==> src/rtl/core_rf_pkg.sv <==
// core_rf_pkg: shared register-file types and constants.
//   XLEN/NREG are the default data width and register count, idxw() derives
//   the index width, wb_req_t bundles one writeback request, and RESET_SP is
//   the stack-pointer reset value (taken from RESET_VECTOR when the build defines it).
`ifndef RESET_VECTOR
`define RESET_VECTOR 32'h8000_0000
`endif
package core_rf_pkg;
  localparam int XLEN = 32;
  localparam int NREG = 32;
  function automatic int idxw(input int n);
    return $clog2(n);
  endfunction
  localparam int IDXW = idxw(NREG);
  typedef struct packed {
    logic            valid;
    logic [IDXW-1:0] idx;
    logic [XLEN-1:0] data;
  } wb_req_t;
  localparam logic [XLEN-1:0] RESET_SP = `RESET_VECTOR;
endpackage

==> src/rtl/gpr_sb_rf_if.sv <==
// gpr_sb_rf_if: decode/issue/writeback bus of the scoreboarded register file.
//   master: pipeline side (drives indices, issue, writebacks, flush).
//   slave:  register file side (drives read data, busy, ready, busy_vec).
interface gpr_sb_rf_if
  import core_rf_pkg::*;
#(
  parameter int NRD = 2,
  parameter int NWB = 2
) ();
  logic [NRD*IDXW-1:0] rd_idx;
  logic [NRD*XLEN-1:0] rd_data;
  logic [NRD-1:0]      rd_busy;
  logic                iss_valid;
  logic [IDXW-1:0]     iss_rd;
  logic                iss_ready;
  logic [NWB-1:0]      wb_valid;
  logic [NWB*IDXW-1:0] wb_idx;
  logic [NWB*XLEN-1:0] wb_data;
  logic [NWB-1:0]      wb_ready;
  logic [NREG-1:0]     busy_vec;
  logic                flush;
  modport master (
    output rd_idx, iss_valid, iss_rd, wb_valid, wb_idx, wb_data, flush,
    input  rd_data, rd_busy, iss_ready, wb_ready, busy_vec
  );
  modport slave (
    input  rd_idx, iss_valid, iss_rd, wb_valid, wb_idx, wb_data, flush,
    output rd_data, rd_busy, iss_ready, wb_ready, busy_vec
  );
endinterface

==> src/rtl/gpr_sb_wb_arb.sv <==
// gpr_sb_wb_arb: writeback port arbitration.
//   valid/idx in per port; ready[k] drops when a lower port is valid for the
//   same nonzero index (independent of valid[k]); we = valid & ready.
module gpr_sb_wb_arb #(
  parameter int NWB  = 2,
  parameter int IDXW = 5
) (
  input  logic [NWB-1:0]      valid,
  input  logic [NWB*IDXW-1:0] idx,
  output logic [NWB-1:0]      ready,
  output logic [NWB-1:0]      we
);
  always_comb begin
    ready = '1;
    for (int k = 1; k < NWB; k++)
      for (int j = 0; j < k; j++)
        if (valid[j] && idx[j*IDXW +: IDXW] == idx[k*IDXW +: IDXW] && idx[k*IDXW +: IDXW] != '0)
          ready[k] = 1'b0;
  end
  assign we = valid & ready;
endmodule

==> src/rtl/gpr_sb_rf.sv <==
// gpr_sb_rf: multi-port integer register file with scoreboard busy bits.
//   clk, rstn (async active-low) plain ports; everything else on bus (slave):
//   combinational reads with busy status, rd reservation on issue, prioritised
//   writeback ports that retire results, flush clears all busy bits.
//   x0 reads zero, is never busy and ignores writes.
//   GPR_SB_BYPASS_EN: reads forward same-cycle accepted writeback data.
module gpr_sb_rf #(
  parameter int                          XLEN     = core_rf_pkg::XLEN,
  parameter int                          NREG     = core_rf_pkg::NREG,
  parameter int                          NRD      = 2,
  parameter int                          NWB      = 2,
  parameter int                          SP_IDX   = 2,
  parameter logic [core_rf_pkg::XLEN-1:0] RESET_SP = core_rf_pkg::RESET_SP
) (
  input logic         clk,
  input logic         rstn,
  gpr_sb_rf_if.slave  bus
);
  import core_rf_pkg::*;
  localparam int IDXW = idxw(NREG);
  logic [XLEN-1:0] regs [NREG];
  logic [NREG-1:0] busy;
  logic [NWB-1:0]  wb_we;
  logic            iss_fire;
  gpr_sb_wb_arb #(.NWB(NWB), .IDXW(IDXW)) u_arb (
    .valid (bus.wb_valid),
    .idx   (bus.wb_idx),
    .ready (bus.wb_ready),
    .we    (wb_we)
  );
  assign bus.iss_ready = !busy[bus.iss_rd] || bus.iss_rd == '0;
  assign iss_fire      = bus.iss_valid && bus.iss_ready && !bus.flush && bus.iss_rd != '0;
  assign bus.busy_vec  = busy;
  // Later assignments win: issue re-reserves over a same-cycle writeback clear,
  // and flush overrides both. regs[0] is never written so it stays zero.
  always_ff @(posedge clk or negedge rstn)
    if (!rstn) begin
      for (int r = 0; r < NREG; r++) regs[r] <= (r == SP_IDX) ? RESET_SP : '0;
      busy <= '0;
    end else begin
      for (int k = NWB-1; k >= 0; k--)
        if (wb_we[k] && bus.wb_idx[k*IDXW +: IDXW] != '0) begin
          regs[bus.wb_idx[k*IDXW +: IDXW]] <= bus.wb_data[k*XLEN +: XLEN];
          busy[bus.wb_idx[k*IDXW +: IDXW]] <= 1'b0;
        end
      if (iss_fire) busy[bus.iss_rd] <= 1'b1;
      if (bus.flush) busy <= '0;
    end
  for (genvar p = 0; p < NRD; p++) begin : g_rd
    logic [IDXW-1:0] ri;
    logic [XLEN-1:0] d;
    logic            b;
    assign ri = bus.rd_idx[p*IDXW +: IDXW];
`ifdef GPR_SB_BYPASS_EN
    // Descending scan so the lowest accepted port wins; a same-cycle issue to
    // this index suppresses forwarding because the register gets a new owner.
    always_comb begin
      d = regs[ri];
      b = busy[ri];
      for (int k = NWB-1; k >= 0; k--)
        if (wb_we[k] && ri != '0 && bus.wb_idx[k*IDXW +: IDXW] == ri && !(iss_fire && bus.iss_rd == ri)) begin
          d = bus.wb_data[k*XLEN +: XLEN];
          b = 1'b0;
        end
    end
`else
    assign d = regs[ri];
    assign b = busy[ri];
`endif
    assign bus.rd_data[p*XLEN +: XLEN] = d;
    assign bus.rd_busy[p] = b;
  end
endmodule
==> src/flat_wrapper.sv <==
// flat-port wrapper written by rule: the top's interface ports become plain ports
module gpr_sb_rf_flat import core_rf_pkg::*;
#(
  parameter int                          XLEN     = core_rf_pkg::XLEN,
  parameter int                          NREG     = core_rf_pkg::NREG,
  parameter int                          NRD      = 2,
  parameter int                          NWB      = 2,
  parameter int                          SP_IDX   = 2,
  parameter logic [core_rf_pkg::XLEN-1:0] RESET_SP = core_rf_pkg::RESET_SP
)
  (clk, rstn, bus_rd_idx, bus_iss_valid, bus_iss_rd, bus_wb_valid, bus_wb_idx, bus_wb_data, bus_flush, bus_rd_data, bus_rd_busy, bus_iss_ready, bus_wb_ready, bus_busy_vec);
  gpr_sb_rf_if #(.NRD(NRD), .NWB(NWB)) bus_i ();
  input logic clk;
  input logic rstn;
  input wire logic [$bits(bus_i.rd_idx)-1:0] bus_rd_idx;
  input wire logic [$bits(bus_i.iss_valid)-1:0] bus_iss_valid;
  input wire logic [$bits(bus_i.iss_rd)-1:0] bus_iss_rd;
  input wire logic [$bits(bus_i.wb_valid)-1:0] bus_wb_valid;
  input wire logic [$bits(bus_i.wb_idx)-1:0] bus_wb_idx;
  input wire logic [$bits(bus_i.wb_data)-1:0] bus_wb_data;
  input wire logic [$bits(bus_i.flush)-1:0] bus_flush;
  output wire logic [$bits(bus_i.rd_data)-1:0] bus_rd_data;
  output wire logic [$bits(bus_i.rd_busy)-1:0] bus_rd_busy;
  output wire logic [$bits(bus_i.iss_ready)-1:0] bus_iss_ready;
  output wire logic [$bits(bus_i.wb_ready)-1:0] bus_wb_ready;
  output wire logic [$bits(bus_i.busy_vec)-1:0] bus_busy_vec;
  assign bus_i.rd_idx = bus_rd_idx;
  assign bus_i.iss_valid = bus_iss_valid;
  assign bus_i.iss_rd = bus_iss_rd;
  assign bus_i.wb_valid = bus_wb_valid;
  assign bus_i.wb_idx = bus_wb_idx;
  assign bus_i.wb_data = bus_wb_data;
  assign bus_i.flush = bus_flush;
  assign bus_rd_data = bus_i.rd_data;
  assign bus_rd_busy = bus_i.rd_busy;
  assign bus_iss_ready = bus_i.iss_ready;
  assign bus_wb_ready = bus_i.wb_ready;
  assign bus_busy_vec = bus_i.busy_vec;
  gpr_sb_rf #(.XLEN(XLEN), .NREG(NREG), .NRD(NRD), .NWB(NWB), .SP_IDX(SP_IDX), .RESET_SP(RESET_SP)) u_core (.clk(clk), .rstn(rstn), .bus(bus_i));
endmodule
==> config.mk <==
export PLATFORM = ihp-sg13g2
export DESIGN_NAME = gpr_sb_rf_flat
export DESIGN_NICKNAME = d
export VERILOG_FILES = /design/src/rtl/core_rf_pkg.sv /design/src/rtl/gpr_sb_rf_if.sv /design/src/rtl/gpr_sb_wb_arb.sv /design/src/rtl/gpr_sb_rf.sv /design/src/flat_wrapper.sv
export SDC_FILE = /design/constraint.sdc
export NUM_CORES = 2
export LEC_CHECK = 0
export BUFFER_PORTS_ARGS = -buffer_cell sg13g2_buf_2
export CORE_MARGIN = 17
export CORE_UTILIZATION = 60
export CTS_CLUSTER_DIAMETER = 40
export DETAILED_ROUTE_END_ITERATION = 7
export PLACE_DENSITY = 0.79
export SYNTH_ARGS = -nofsm -noshare
export SYNTH_HDL_FRONTEND = slang
export SYNTH_SLANG_ARGS = --single-unit
==> constraint.sdc <==
create_clock -name clk -period 1.7 [get_ports clk]
set_input_delay 0.085 -clock clk [delete_from_list [all_inputs] [get_ports clk]]
set_output_delay 0.085 -clock clk [all_outputs]
set_load 0.01 [all_outputs]
Word level (Yosys, flattened, before mapping)
Cells that the tools add are included.

word-level totals
  bits in registers = 1056
  bits in latches = 0
  memory bits (writable) = 0
  memory bits (read-only) = 0
  input bits = 95
  output and inout bits = 101
  logic and storage cells = 108
  memories kept = 0

operators by class
  $add $sub $neg = 0
  multipliers = 0
  div/mod/pow operators = 0
  magnitude comparators = 14
  eq/ne operators = 1
  shift operators = 0
  muxes and demuxes = 31
  bitwise gates (word level) = 10
  reduce and logical (&&, ||, !) cells = 19

operators with widths
  kind                                                         number
  bitwise mux 1024 bit                                         2
  2-to-1 mux 1024 bit                                          2
  binary-select mux 32 bit (select 5 bit)                      2
  demux 32 bit (select 5 bit)                                  2
  2-to-1 mux 32 bit                                            10
  AND 32 bit                                                   2
  NOT 32 bit                                                   2
  bitwise OR 32 bit                                            1
  less-than comparator 5 x 6 -> 1 bit (second input constant)  5
  >= comparator 6 bit (second input constant)                  4
  NOT 5 -> 6 bit                                               4
  binary-select mux 1 bit (select 5 bit)                       3
  demux 1 bit (select 5 bit)                                   3
  >= comparator 5 x 1 -> 1 bit (second input constant)         3
  nonzero test 5 bit                                           3
  logical AND 1 bit                                            12
  less-than comparator 6 x 1 -> 1 bit (second input constant)  2
  2-to-1 mux 1 bit                                             7
  equality test 5 bit                                          1
  zero test 5 bit                                              1
  AND 2 bit                                                    1
  zero test 1 bit                                              2
  logical OR 1 bit                                             1

Depth between registers and ports, before layout
  depth in word-level cells = 12
  mapped depth = 12
  depth with buffers taken out = 6

Hierarchy
From an unflattened synthesis, not the netlist that was laid out.

second synthesis, totals
  cell total of the unflattened synthesis = 7459
  area total of the unflattened synthesis = 124857.1 µm²

by module, submodules not included
  module         instances  cells an instance  area an instance (µm²)  sequential area each (µm²)
  gpr_sb_rf      1          7445               124704.7                50164.5
  gpr_sb_wb_arb  1          14                 152.4                   0.0

Least setup slack after synthesis
OpenSTA, ideal clock, no wires.

  path kind = input to register
  from = in bus_wb_idx[3]
  to = reg u_core.regs[392] in the netlist's numbering
  library setup time = 0.122 ns
  arrival = 1.196 ns
  required time = 1.578 ns
  slack = 0.382 ns
  stages = 10
  path buffers = 4
  cell sequence = buf_16 -> xor2_1 -> nor4_2 -> nand3_1 -> buf_4 -> nand4_1 -> buf_8 -> buf_16 -> mux2_1 -> mux2_1

between the ends
  cells in the longest elaborated chain, start to end = 9
  elaborated cells between the ends (all ways) = 17
  those cells by class = order compare (2); eq/ne (1); mux (6); bitwise (2); reduce/logical (6)

ends and longest elaborated chain
  item                                                                         RTL line            source
  start: declaration                                                           flat_wrapper.sv:19  input wire logic [$bits(bus_i.wb_idx)-1:0] bus_wb_idx;
  parallel branches: the longest is 8 deep, another holds >= comparator 6 bit  --
  2-to-1 mux 1024 bit (*)                                                      gpr_sb_rf.sv:42     if (wb_we[k] && bus.wb_idx[k*IDXW +: IDXW] != '0) begin
  end signal: indexed assignment                                               gpr_sb_rf.sv:43     regs[bus.wb_idx[k*IDXW +: IDXW]] <= bus.wb_data[k*XLEN +: XLEN];
  end: declaration                                                             gpr_sb_rf.sv:21     logic [XLEN-1:0] regs [NREG];

Every way passes the cells marked *.

Final worst setup path
  from = in bus_rd_idx[6]
  to = out bus_rd_data[45]

between the ends
  cells in the longest elaborated chain, start to end = 4

ends and longest elaborated chain
  item                                                  RTL line            source
  start: declaration                                    flat_wrapper.sv:15  input wire logic [$bits(bus_i.rd_idx)-1:0] bus_rd_idx;
  NOT 5 -> 6 bit (not written as such)                  gpr_sb_rf.sv:67     assign d = regs[ri];
  binary-select mux 32 bit (select 5 bit)               gpr_sb_rf.sv:67
  2-to-1 mux 32 bit (not written as such) (2 in a row)  gpr_sb_rf.sv:67
  end: declaration                                      flat_wrapper.sv:22  output wire logic [$bits(bus_i.rd_data)-1:0] bus_rd_data;

No other way between the ends. The select of a mux whose other input is x is not followed.

==> impl_results.md <==
* Die X at 485.7 um
* Pins over their fanout limit at 1
* Max-slew headroom at 81.33%
* Area delta synth->final at 20.69%
* Vias in the first global route at 67910
* Clock Latency Late Sink at 0.44 ns
* IO buf count at 194
* CP peak stage delay at 0.39 ns
* Worst path required time at 1.62 ns
* Gp weighted congestion at 0.6536
* Max Cap Viol at 0
* Antenna-violating nets left at 0
* Reg2Reg Depth at 7
* Cts bufs inserted at 248
* Commonest non-fill, non-tap cell in the layout: buf_1
* Largest delay share family, worst path: buffers and inverters
* Total die area at 0.2359 mm^2
* TritonCTS clock tree: built
* Synth top area cells: dfrbpq_1 (41%), mux4_1 (13%), a22oi_1 (6.4%)
* Seq/Total Area, Yosys at 40.99%
* Critical-path cell list: buf_2 > nor2b_2 > buf_8 > buf_2 > a221oi_1 > o21ai_1 > nand2_1 > o21ai_1 > buf_4 > buf_8
* Routed wire per std cell at 60.31 um
* Core area at 0.2013 mm^2
* Setup crit start kind: input port
* Placed Cells at 7506
* Final HPWL DP at 347.3 mm
* Layout cell share with drive strength beyond 1 at 24.26%
* Warnings from Yosys at 1
* IO Count at 196
* First-pass GRT wire length at 652.1 mm
* Layout Nets at 8013
* R2R Setup Slk at 0.13 ns
* Most frequent cells in the layout: buf_1 (997), dfrbpq_1 (864), nand2_1 (772)
* Yosys top cell by area: dfrbpq_1
* Fin crit period at 1.934 ns
* Arrival time at the worst endpoint at 1.85 ns
* Fin crit share at 113.8%
* Max FO, Critical Path at 8
* Clock sinks at 1024
* Critical Path End Type: primary output
* Max Freq at 517.1 MHz
* First-iteration detailed-routing DRC count at 12270
* Clock Pin Slew Worst Setup and Hold Paths at 0.03 ns
* # setup viols final at 13
* Largest net degree at the start of global routing at 17
* Worst clock skew at 0.008600 ns
* Slowest CP cell: o21ai_1
* Non-Filler Instances at 8080
* Post-Syn Nets at 6678
* CTS max path bufs at 4
* Slew @ Worst Pin at 0.4681 ns
* Row count at 118
* Final wirelength at 487.3 mm
* Pwr dens at 657.9 mW/mm^2
* Root buffer cell: buf_16
* Outcome: complete, but fails checks
* Synth unique cells at 37
* Failing checks: fanout limit, setup timing
* Worst hold path class: in2reg
* Hold path startpoint: bus_wb_data[16]
* Kind of critical path: in2out
* GRT Overall Usage at 25.07%
* Synth Register Bits at 1024
* Leakage at 4945 nW
* Area share of the largest cell type after synthesis at 40.99%
* Main synth FF type: dfrbpq_1
* DRC violations left at 0
* Mapped Area at 0.1224 mm^2
* Initial antenna violation count at 15
* H-tree Lvls at 5
* Initial core utilization at 60.82%
* Routed vias/inst at 9.432
* Hold Vio Cnt, Final at 0
* Worst R2R End: u_core.bus.busy_vec[4]$_DFF_PN0_
* Worst r2r src: u_core.bus.busy_vec[11]$_DFF_PN0_
* Pins over their slew limit at 0
* Syn avg cell area at 18.60 um^2
* Post-route worst setup slack at -0.2338 ns
* Total global routing overflow at 0
* Tot Pwr at 0.09719 W
* Min-Delay Endpoint: u_core.regs[880]$_DFF_PN0_
* Worst Hold Depth at 3
* Drt pass-1 iters at 6
* Peak supply drop at 20.42 mV
* Synthesized instance count at 6583
* Tap cell count at 0
* Die Y at 485.7 um
* Unrepaired setup endpoints after global routing: true
* Routed via count at 76210
* Buffer and inverter count on the worst path at 5
[routing by layer]
metal	GRT usage (%)	routed length, um
Metal5	1.217	16120
Metal4	10.56	108100
Metal3	38.03	196300
Metal2	52.73	166700
[logic make-up (layout without fill, tap and decap cells)]
group / count (synthesis) / in the layout / synth area share (%)
XOR/XNOR: 5 / 5 / 0.05930
AND/OR/NAND/NOR: 1511 / 1511 / 10.03
multiplexers: 727 / 727 / 17.74
buffers and inverters: 1078 / 2571 / 10.63
other: 1 / 5 / 0.005930
AO/OA/AOI/OAI: 2237 / 2237 / 20.55
flip-flops: 1024 / 1024 / 40.99
[where the power goes]
part	total, W	switching [W]	internal, W
clock	0.0365	0.0108	0.0257
sequential	0.0449	0.00406	0.0409
combinational	0.0158	0.00800	0.00777
total	0.0972	0.0229	0.0743
[metrics by stage]
| stage | hold slack (ns) | utilization (%) | instance area, um^2 | setup TNS, ns | setup WS (ns) |
|---|---|---|---|---|---|
| after floorplan | 0.1378 | - | 122400 | 0 | 0.3824 |
| after global placement | 0.2227 | 64.81 | 130400 | -1.314 | -0.2994 |
| after detailed placement | 0.2258 | 64.82 | 130500 | -5.793 | -0.4478 |
| after CTS | 0.02002 | 72.82 | 146600 | -0.6128 | -0.1713 |
| after global routing | 0.02709 | 73.41 | 147700 | -2.700 | -0.2705 |
| final | 0.09381 | 73.41 | 147700 | -0.7213 | -0.2338 |
[worst max path at each step]
stage	from	to	slack, ns	cells after the start
2_1_floorplan	bus_wb_idx[3]	u_core.regs[392]$_DFF_PN0_	0.38	10
3_3_place_gp	bus_rd_idx[5]	bus_rd_data[45]	-0.30	12
3_5_place_dp	bus_rd_idx[7]	bus_rd_data[46]	-0.45	14
4_1_cts	u_core.regs[877]$_DFF_PN0_	bus_rd_data[45]	-0.17	7
5_1_grt	u_core.regs[877]$_DFF_PN0_	bus_rd_data[45]	-0.27	7
6_report	bus_rd_idx[6]	bus_rd_data[45]	-0.23	10
[registers in the layout, indices dropped and copies added, names as in the netlist]
name and count:
u_core.regs 992, u_core.bus.busy_vec 32
[repair_timing]
item                                   in CTS  in global routing
endpoints found under the hold margin     281                  0
setup endpoints to repair                  45                 56
hold buffers                               81                  0
gates resized for setup                   110                189
setup buffers                              23                 63
pin swaps                                  39                 90
[tightest hold or removal path: stages]
cell and delay [ns]:
buf_2 0.05, inv_1 0.21, a21oi_1 0.12
[cells in the mapped netlist (all sizes together) (14+ instances only)]
cell,count
o21ai,167
dfrbpq,1024
mux4,427
nor2b,36
nand2b,99
a22oi,719
nand4,48
inv,58
nor3,43
and2,114
nand2,819
or2,14
a21oi,981
a221oi,365
nor2,135
buf,1020
nand3,190
mux2,300
[area by class of cell]
cell class / instances / area, um^2
Inverter: 58 / 315.7
Sequential cell: 1024 / 50450
Antenna cell: 4 / 21.77
Timing Repair Buffer: 2105 / 23180
Tie cell: 1 / 7.258
Multi-Input combinational cell: 4480 / 59520
Clock inverter: 94 / 736.6
Fill cell: 7284 / 53510
Clock buffer: 314 / 13500
No activity file was read; power rests on OpenSTA's default activity.
